===== src/rtl/mux_2to1.sv =====
// Two-input WIDTH-bit selector: combinational output plus a registered copy
// carrying the captured select and a saturating count of select changes.
module mux_2to1 #(
  parameter int WIDTH = 4,
  parameter int CNT_W = 8
) (
  input  logic             clk,
  input  logic             rst_n,
  input  logic [WIDTH-1:0] a,
  input  logic [WIDTH-1:0] b,
  input  logic             sel,
  input  logic             en,
  output logic [WIDTH-1:0] out,
  output logic [WIDTH-1:0] out_q,
  output logic             sel_q,
  output logic             valid_q,
  output logic [CNT_W-1:0] sel_changes
);

  logic [WIDTH-1:0] r_out_q;
  logic             r_sel_q;
  logic             r_valid_q;
  logic [CNT_W-1:0] r_sel_changes;

  logic [WIDTH-1:0] w_mux;
  logic             w_sel_diff;
  logic             w_cnt_max;

  // Combinational path never sees clock, reset or enable.
  assign w_mux      = sel ? b : a;
  assign out        = w_mux;
  assign w_sel_diff = (sel != r_sel_q);
  assign w_cnt_max  = &r_sel_changes;

  always_ff @(posedge clk) begin
    if (!rst_n) begin
      r_out_q       <= '0;
      r_sel_q       <= 1'b0;
      r_valid_q     <= 1'b0;
      r_sel_changes <= '0;
    end else if (en) begin
      r_out_q   <= w_mux;
      r_sel_q   <= sel;
      r_valid_q <= 1'b1;
      // Counter saturates at all-ones rather than wrapping.
      if (w_sel_diff && !w_cnt_max) begin
        r_sel_changes <= r_sel_changes + 1'b1;
      end
    end else begin
      r_valid_q <= 1'b0;
    end
  end

  assign out_q       = r_out_q;
  assign sel_q       = r_sel_q;
  assign valid_q     = r_valid_q;
  assign sel_changes = r_sel_changes;

endmodule


===== config.mk =====
export PLATFORM = asap7
export DESIGN_NAME = mux_2to1
export DESIGN_NICKNAME = d
export VERILOG_FILES = /design/src/rtl/mux_2to1.sv
export SDC_FILE = /design/constraint.sdc
export NUM_CORES = 1
export LEC_CHECK = 0
export BUFFER_PORTS_ARGS = -buffer_cell BUFx3_ASAP7_75t_R
export CAP_MARGIN = 20
export CORE_ASPECT_RATIO = 0.9
export CORE_UTILIZATION = 35
export CORNER = WC
export CTS_BUF_LIST = BUFx8_ASAP7_75t_R
export DETAILED_ROUTE_END_ITERATION = 12
export RECOVER_POWER = 100
export REMOVE_ABC_BUFFERS = 1
export SETUP_SLACK_MARGIN = 20.0
export SLEW_MARGIN = 25
export SYNTH_ARGS = -nofsm -noshare
export SYNTH_HDL_FRONTEND = slang
export SYNTH_SLANG_ARGS = --single-unit

===== constraint.sdc =====
# times in ps, capacitances in fF
create_clock -name clk -period 440 [get_ports clk]
set_clock_uncertainty 15 [all_clocks]
set_input_delay 110 -clock clk [delete_from_list [all_inputs] [get_ports clk]]
set_output_delay 110 -clock clk [all_outputs]
set_load 5 [all_outputs]

Yosys cells after proc, flatten, opt, wreduce, memory -nomap -nowiden. Index checks and enable logic that the tools add are counted.

Word-level logic and storage cells: 12. Input port bits: 12. Memories: 0. RAM bits: 0. Flip-flop bits (word level): 14. Output and inout port bits: 18. Bits in read-only memories: 0. Latch bits: 0.

Divide/modulo/power cells: 0. Reduce and logical (&&, ||, !) cells: 4. $add $sub $neg: 1. Multipliers: 0. Bitwise operators: 0. Mux-type cells: 2. Order comparisons: 0. Shifts and indexed selects: 0. Equal/unequal tests: 1.

Operators with widths (count): $add 8x1->8 const B (1); $reduce_and 8->1 (1); $mux 4 (1); $reduce_and 2->1 (1); $logic_and 1x1->1 (1); $logic_not 1->1 (1); $mux 1 (1); $ne 1x1->1 (1).

Depth between registers and ports, before layout. Gate-level depths: netlist (run 1).

Depth in word-level cells: 4. Gate-level depth with buffers: 5. Mapped depth without buffers: 4.

Least setup slack after synthesis (run 1). OpenSTA, ideal clock, no wires.

Kind: reg2reg. Start: register r_sel_changes[3] (netlist: sel_changes[3]). End: register r_sel_changes[6] (netlist: sel_changes[6]). Data arrival time: 326.2 ps. Stages on the path, launching flop included: 6. Data required time: 397.7 ps. Setup slack: 71.5 ps. Setup time: 27.3 ps. Path buffers: 1. Clock period less this slack: 368.5 ps. Cells stage by stage: DFFHQNx1 -> OR5x1 -> OR4x1 -> NAND2x1 -> OA211x2 -> BUFx3.

Longest elaborated chain between the ends: 4. Elaborated cells between the ends (all ways): 5. Classes of those cells: 1 x add/sub; 4 x reduce/logical.

RTL lines: from (decl) (RTL line 23) `logic [CNT_W-1:0] r_sel_changes;`; from (signal assigned) (RTL line 47) `r_sel_changes <= r_sel_changes + 1'b1;`; parallel branches: the longest is 4 deep, another holds $add 8x1->8.

Several ways; the timed one is not identified. A chain may end at the register's enable or synchronous reset.

Worst setup path after layout (run 1).
Start: input port sel. End: output port out[2].

Longest elaborated chain between the ends: 1.

RTL lines: from (decl) (RTL line 11) `input logic sel,`; $mux 4 (RTL line 30) `assign w_mux = sel ? b : a;`; to (decl) (RTL line 13) `output logic [WIDTH-1:0] out,`.

Every way passes these cells.

==> flow_results.org, run 1 <==
** Drt
- After detailed routing, the average wire length per cell comes to 1.38 um.
- Routed wire length :: 209 um
- The detail route stage leaves a number of antenna-violating nets equal to 0.
- After detailed routing, the number of vias per cell comes to 5.62.
- Number of vias after detailed routing :: 854
- For this block, the initial DRC count from the detailed router was 33.
- Post-route DRC violation count :: 0
- Number of detailed-route iterations in the first pass :: 2

** Floorplan
- Die outline height :: 7.20 um
- I/O pin count :: 30
- Die extent in x :: 7.77 um
- Effective utilization at floorplan :: 0.377
- Row generation in the floorplan step produced 18 rows.
- Core Box Area :: around 28 um2
- Die Area :: between 50 and 60 um2

** Clocking
- Hold repair after CTS inserted 0 buffers.
- Post-CTS Setup Bufs :: 0
- Clock-pin slew was measured on the worst setup and hold paths at 19 ps.
- TritonCTS built the clock tree.
- Number of H-tree levels :: 1
- Clock tree synthesis found a total of 14 sinks.
- Number of buffers created by CTS :: 3
- CTS Root Cell :: BUFx8_ASAP7_75t_R
- For the worst-skew pair, the clock arrives at the later sink with an insertion delay of 62 ps.
- The clock passes through at most 2 buffers.
- Number of gates given a new drive strength after cts :: 0

** Synth
- The synthesized netlist occupies a cell area of 10.5 um2.
- Of the synthesized area, sequential elements account for 0.389.
- Library cell with the largest summed area after synthesis :: DFFHQNx1_ASAP7_75t_R
- Cells after Synth :: 89
- Most frequent cells after synthesis :: 17 x INVx1_ASAP7_75t_R, 14 x DFFHQNx1_ASAP7_75t_R, 9 x NAND2x1_ASAP7_75t_R, 8 x AO21x1_ASAP7_75t_R, 8 x OA211x2_ASAP7_75t_R
- Area share of the leading cell type in the synthesized netlist :: 0.389
- The netlist uses 21 different library cells.
- Synthesis inferred 14 register bits.
- Async set or reset register ratio after synthesis :: 0
- Prevailing post-synth register cell :: DFFHQNx1_ASAP7_75t_R
- Sorting the synthesized cells by area gives the leading types as DFFHQNx1_ASAP7_75t_R 39%, OA211x2_ASAP7_75t_R 8.9%, NAND2x1_ASAP7_75t_R 7.5%.
- Yosys warns :: 1
- In the post-synthesis netlist, the cell with the most instances is INVx1_ASAP7_75t_R.
- Average size of a mapped cell :: 0.118 um2

** GRT
- Across every metal layer, demand over resource in global routing totals 0.0495.
- The number of global-route vias before repair is 827.
- Global-route wire length before repair :: 343 um
- Summed over all layers, the global routing overflow is 0.
- Entering global routing, the biggest net connects 14 pins.

** Power
- Overall Power :: 81.0 uW
- Sequential power share :: 0.396
- The worst-case IR drop observed on VDD is between 3 and 4 mV.
- Part of the total power dissipated in combinational logic :: 0.175
- Power density over the cells :: 5780 nW/um2
- P_int :: 61.4 uW
- Of the total power, the share spent switching nets is 0.240.
- Portion of total power attributed to the clock network :: 0.429
- Leak :: 0.170 uW
- Psw :: 19.5 uW

** STA
- In this run the tightest slew margin relative to its limit is 0.785.
- Min cycle time layout :: slightly below 400 ps
- Setup repair after global routing left no endpoint under its margin.
- Actual transition at the worst max-transition pin :: 68.7 ps
- Post-route clock period utilization :: 0.902
- For this run, the top clock speed supported by timing is about 2500 MHz.
- For the final routed database, the setup TNS stands at 0 ps.
- The final max-slew violation count came to 0.
- The number of endpoints with negative hold slack in the final report is 0.
- Final-report setup violation count :: 0

** Status
- The flow ran to the end, and the final reports show no timing, DRC or antenna violations.

** Worst setup path
- The number of cells on the worst reg-to-reg path is 4.
- The setup check on the worst reg-to-reg path leaves a slack of 78 ps.
- Max stage delay on crit path :: 45 ps
- Crit Reg-Reg Startpoint :: sel_q
- Counting stages on the worst path, the most repeated cell is BUFx2_ASAP7_75t_R.
- Total buffers and inverters traversed by the critical path :: 3
- The critical path crosses 4 cells after its start point.
- Capture point of the worst reg-to-reg path :: sel_changes[7]
- Library cell contributing the largest single delay on the critical path :: AO21x1_ASAP7_75t_R
- Required @ worst endpoint :: 315 ps
- At the worst endpoint, the arrival time is 272 ps.
- STA classifies the critical path endpoint as a primary output.
- Critical Path End :: out[2]
- The critical path starts at sel.
- Startpoint kind of the worst setup timing path :: input port
- Traced cell by cell, the critical path runs through BUFx2 > INVx1 > AO21x1 > BUFx2.
- Family with the most delay on the worst path :: buffers and inverters
- Class of the most critical setup path :: input port to primary output
- Largest driver fanout on the critical path :: 7

** Final layout
- The repair_antennas step left the layout with diodes totalling 0.
- From synthesis to final layout, the design area changed by 33.5%.
- For this run, the post-layout net count is roughly 130.
- Combined area of the multi-input logic cells :: 5.09 um2
- After routing the design area is 14.0 um2.
- Layout cell share with drive strength beyond 1 :: 0.431
- Area taken by flip-flops and latches :: approximately 4 um2
- Counting the fill cells in the layout gives 175.

** Placement
- Placed inst area :: 13.6 um2
- Number of input and output port buffers inserted :: 29
- After legalization and detailed placement, the total HPWL measured 167 um.
- The congestion estimate from routability-driven global placement came to 0.469.

** Worst hold path
- The tightest min-delay check is of the flop to flop type.

** Run
- MaxCap Viol Count :: 0
==> power by group through the flow <==
stage / clock (uW) / combinational [uW] / sequential (uW)
after floorplan: 0 / 9.25 / 32.9
after global placement: 0 / 15.1 / 33.0
after detailed placement: 0 / 15.1 / 33.0
after CTS: 35.0 / 15.2 / 32.1
after global routing: 36.3 / 14.8 / 32.2
final: 34.8 / 14.1 / 32.1
==> routing by layer <==
layer	vias up	global-route usage	wire, um
M1	343	-	-
M2	435	0.101	80
M3	52	0.0846	88
M4	24	0.0250	20
M5	0	0.0372	19
M6	0	0	0
M7	-	0	0
==> cells by family after synthesis <==
logic type,count (synthesis),synth area share
buf+inv,25,0.126
compound gates,21,0.215
xor+xnor,2,0.0319
simple gates,27,0.237
flops,14,0.389
==> layout make-up <==
class,instances,area share
multi-input cells,50,0.363
flip-flops and latches,14,0.291
repair buffers,30,0.164
well taps,36,0.0749
inverters,18,0.0562
clock buffers,4,0.0499
==> how the worst min path moves through the flow <==
stage | from | endpoint | slack (ps) | depth (start not counted)
final | sel_changes[7] | sel_changes[7] | 81 | 1
after global routing | en | valid_q | 82 | 2
after CTS | rst_n | sel_changes[2] | 74 | 2
after detailed placement | sel_changes[3] | sel_changes[3] | 81 | 1
after global placement | sel_changes[7] | sel_changes[7] | 77 | 1
after floorplan | sel_changes[7] | sel_changes[7] | 73 | 1
==> state kept, by name (all words and copies together) (netlist names) <==
name,count
out_q,4
valid_q,1
sel_q,1
sel_changes,8
==> cell usage in the layout (no fill, tap or decap) <==
master,n
AND2x2_ASAP7_75t_R,6
AND3x1_ASAP7_75t_R,4
AND4x1_ASAP7_75t_R,2
AO21x1_ASAP7_75t_R,8
AOI211x1_ASAP7_75t_R,1
AOI21x1_ASAP7_75t_R,2
BUFx2_ASAP7_75t_R,22
BUFx3_ASAP7_75t_R,8
BUFx8_ASAP7_75t_R,4
DFFHQNx1_ASAP7_75t_R,14
INVx1_ASAP7_75t_R,18
NAND2x1_ASAP7_75t_R,9
NOR2x1_ASAP7_75t_R,1
OA211x2_ASAP7_75t_R,8
OA21x2_ASAP7_75t_R,1
OAI21x1_ASAP7_75t_R,1
OR3x1_ASAP7_75t_R,1
OR4x1_ASAP7_75t_R,1
OR5x1_ASAP7_75t_R,3
XNOR2x2_ASAP7_75t_R,1
XOR2x1_ASAP7_75t_R,1
==> stage by stage <==
step	hold WS (ps)	utilization	setup WS [ps]	instances
finish	80.7	0.504	43.1	152
global route	82.3	0.504	32.8	152
CTS	74.3	0.515	57.7	152
detailed placement	81.3	0.490	29.8	148
global placement	76.7	0.490	33.0	148
floorplan	72.9	-	73.1	82
Power figures use the tool's default switching activity.
==> run 2: changes to the inputs <==
- CTS_BUF_LIST: BUFx8_ASAP7_75t_R -> unset
==> run 2 against run 1 <==
Compared with the run above: combinational power about the same; via count fell by 3.3%; maximum frequency grew 2.4%; register-to-register slack lost 4 ps; sequential share of layout area increased by 0.75 points; highest routed layer unchanged; design area down 2.5%; global-route usage down 0.12 points; clock power is 47% lower; sequential power about the same; largest power group is now registers; final cell count unchanged.
==> flow_results.org, run 2 (synthesized netlist as in run 1, its figures left out) <==
** STA
- Hold slack :: 71.7 ps
- Max-slew headroom :: 0.786
- The number of endpoints with negative hold slack in the final report was 0.
- Adding up every negative setup slack in the final design gives 0 ps.
- Min cycle time layout :: 387 ps
- The final max-slew violation count was 0.
- In the finished design, the share of the clock period the worst path needs comes to 0.880.
- At the pin with the least slew margin, the transition time is between 60 and 70 ps.
- Timing would allow up to 2580 MHz.
- Setup violations remaining at the end of the flow were counted as 0.
- Setup repair after global routing left no endpoint under its margin.

** Drt
- In the routed design, unresolved DRC markers number 0.
- Detailed routing placed a total of 84 um of wire on M3.
- Length of routed M4 wiring :: 21 um
- The first TritonRoute pass finished after 3 iterations.
- Number of vias per cell :: 5.43
- Number of vias after detailed routing :: 826
- Summed over all layers, the routed wires come to 200 um.
- Starting DRT DRC Count :: 17
- The detailed router put a total of 74 um of wire on M2.
- Average wire per cell in the routed design :: 1.32 um
- The count of nets left with antenna violations once routing finished came out at 0.

** Worst setup path
- The number of cells on the worst reg-to-reg path is 4.
- Endpoint type of the worst setup path :: primary output
- The worst setup path is of the input port to primary output kind.
- Library cell contributing the largest single delay on the critical path :: BUFx2_ASAP7_75t_R
- CP Data Arrival Time :: 262 ps
- The endpoint identified for the worst register-to-register timing path is sel_changes[7].
- Family with the most delay on the worst path :: buffers and inverters
- Required @ worst endpoint :: 315 ps
- In this run the register-to-register setup slack is between 70 and 80 ps.
- Worst path cell trace :: BUFx3 > INVx1 > AO21x1 > BUFx2
- The critical path contains buffers and inverters numbering 3 combined.
- In this run the worst path has a maximum fanout of 7.
- Startpoint kind of the worst setup timing path :: input port
- In this run the critical register-to-register path is launched from sel_q.
- Max stage delay on crit path :: 45 ps

** Power
- Sequential power share :: 0.492
- The share of total power dissipated in the clock network is 0.288.
- Power density over the cells :: 4720 nW/um2
- For this design the static power due to leakage is 0.162 uW.
- Worst voltage drop across the vdd grid :: about 2.4 mV
- Psw :: 18.7 uW
- Of the total power, combinational logic draws 0.219.
- Overall Power :: about 65 uW
- Internal power comes to 45.7 uW.
- Fraction of power spent switching nets :: 0.289

** Floorplan
- Die Area :: 55.9 um2
- In this run the vertical extent of the chip is approximately 7.2 um.
- I/O pin count :: 30
- The region available for standard cell placement spans 27.8 um2.
- Effective utilization at floorplan :: 0.377
- Number of standard-cell rows in the floorplan :: 18
- Die extent in x :: between 7 and 8 um

** Final layout
- Area of all placed cells without fillers :: between 10 and 15 um2
- From synthesis to final layout, the design area changed by 30.1%.
- The number of antenna diodes in the final layout is 0.
- Commonest non-fill, non-tap cell in the layout :: BUFx2_ASAP7_75t_R
- In the final layout, the share of cells above drive strength 1 is 0.431.
- Core occupancy in the finished layout :: 0.491
- Layout net count :: 129
- Top library cells by usage in the layout, fill and taps aside :: 24 x BUFx2_ASAP7_75t_R, 18 x INVx1_ASAP7_75t_R, 14 x DFFHQNx1_ASAP7_75t_R, 9 x NAND2x1_ASAP7_75t_R, 9 x BUFx3_ASAP7_75t_R
- Flip-flop count of the largest register after layout :: 8

** Worst hold path
- Hold Crit Endpoint :: valid_q
- The startpoint identified for the worst hold timing path is en.
- Number of cells on the worst hold path :: 2
- The min-delay analysis places its worst path in the category input port to flop.

** Run
- The tool flagged a number of max-cap violations equal to 0.

** GRT
- The first global-routing pass estimated 335 um of wire.
- Overall global routing resource usage :: 0.0483
- The number of global-route vias before repair is 812.
- Global routing finished with a remaining overflow of 0.
- Entering global routing, the biggest net connects 14 pins.

** Clocking
- In this run, CTS created clock tree buffers numbering 3.
- Once the clock tree was built, the resizer swapped 0 gates to a different size.
- Number of H-tree levels :: 1
- CTS Root Cell :: BUFx2_ASAP7_75t_R
- Clock-pin slew of the registers on the worst-case setup and hold paths :: 42 ps
- Post-CTS Setup Bufs :: 0
- Clock tree from TritonCTS :: built
- Number of hold-repair buffers added at the cts stage :: 0
- Sinks on the clock net :: 14
- Clk Latency, worst-skew pair :: ~63 ps
- The clock passes through at most 2 buffers.

** Placement
- Placed inst area :: 13.6 um2
- Number of input and output port buffers inserted :: 29
- At the end of routability-driven placement, the weighted congestion stood at about 0.47.
- Detailed-placement wirelength estimate :: 167 um

** Status
- Outcome :: complete, no violations
==> run 2: cell types whose count changed in the layout (fill, tap and decap cells not counted) <==
| cell | before | now |
|---|---|---|
| BUFx2_ASAP7_75t_R | 22 | 24 |
| BUFx4f_ASAP7_75t_R | 0 | 1 |
| BUFx8_ASAP7_75t_R | 4 | 0 |
| BUFx3_ASAP7_75t_R | 8 | 9 |
==> run 2: power by group through the flow <==
stage / logic [uW] / clock network (uW) / registers (uW)
floorplan: 9.25 / 0 / 32.9
global placement: 15.1 / 0 / 33.0
detailed placement: 15.1 / 0 / 33.0
CTS: 15.2 / 18.9 / 31.8
global route: 14.8 / 19.9 / 31.9
finish: 14.2 / 18.6 / 31.8
==> run 2: worst max-delay path by stage <==
| stage | from | to | cells past startpoint | slack (ps) |
|---|---|---|---|---|
| after floorplan | sel | sel_changes[7] | 4 | 73 |
| after global placement | sel | sel_changes[7] | 5 | 33 |
| after detailed placement | sel | sel_changes[7] | 5 | 30 |
| after CTS | sel_changes[0] | sel_changes[0] | 2 | 57 |
| after global routing | sel_changes[0] | sel_changes[0] | 2 | 43 |
| final | sel | out[2] | 4 | 53 |
==> run 2: per-stage QoR <==
step                setup WS (ps)  cells
floorplan                    73.1     82
global placement             33.0    148
detailed placement           29.8    148
CTS                          56.9    152
global route                 42.6    152
finish                       52.6    152
==> run 2: final cells by class <==
| cell class | count | area [um2] |
|---|---|---|
| Fill cell | 180 | 14.2 |
| Tap cell | 36 | 1.05 |
| Clock buffer | 4 | 0.335 |
| Multi-Input combinational cell | 50 | 5.09 |
| Inverter | 18 | 0.787 |
| Timing Repair Buffer | 30 | 2.32 |
| Sequential cell | 14 | 4.08 |
==> run 2: layer usage <==
metal / up-vias / GRT usage / part of all wire
M1: 344 / - / -
M2: 409 / 0.101 / 0.37
M3: 49 / 0.0810 / 0.42
M4: 24 / 0.0250 / 0.11
M5: 0 / 0.0348 / 0.10
M6: 0 / 0 / 0
M7: - / 0 / 0
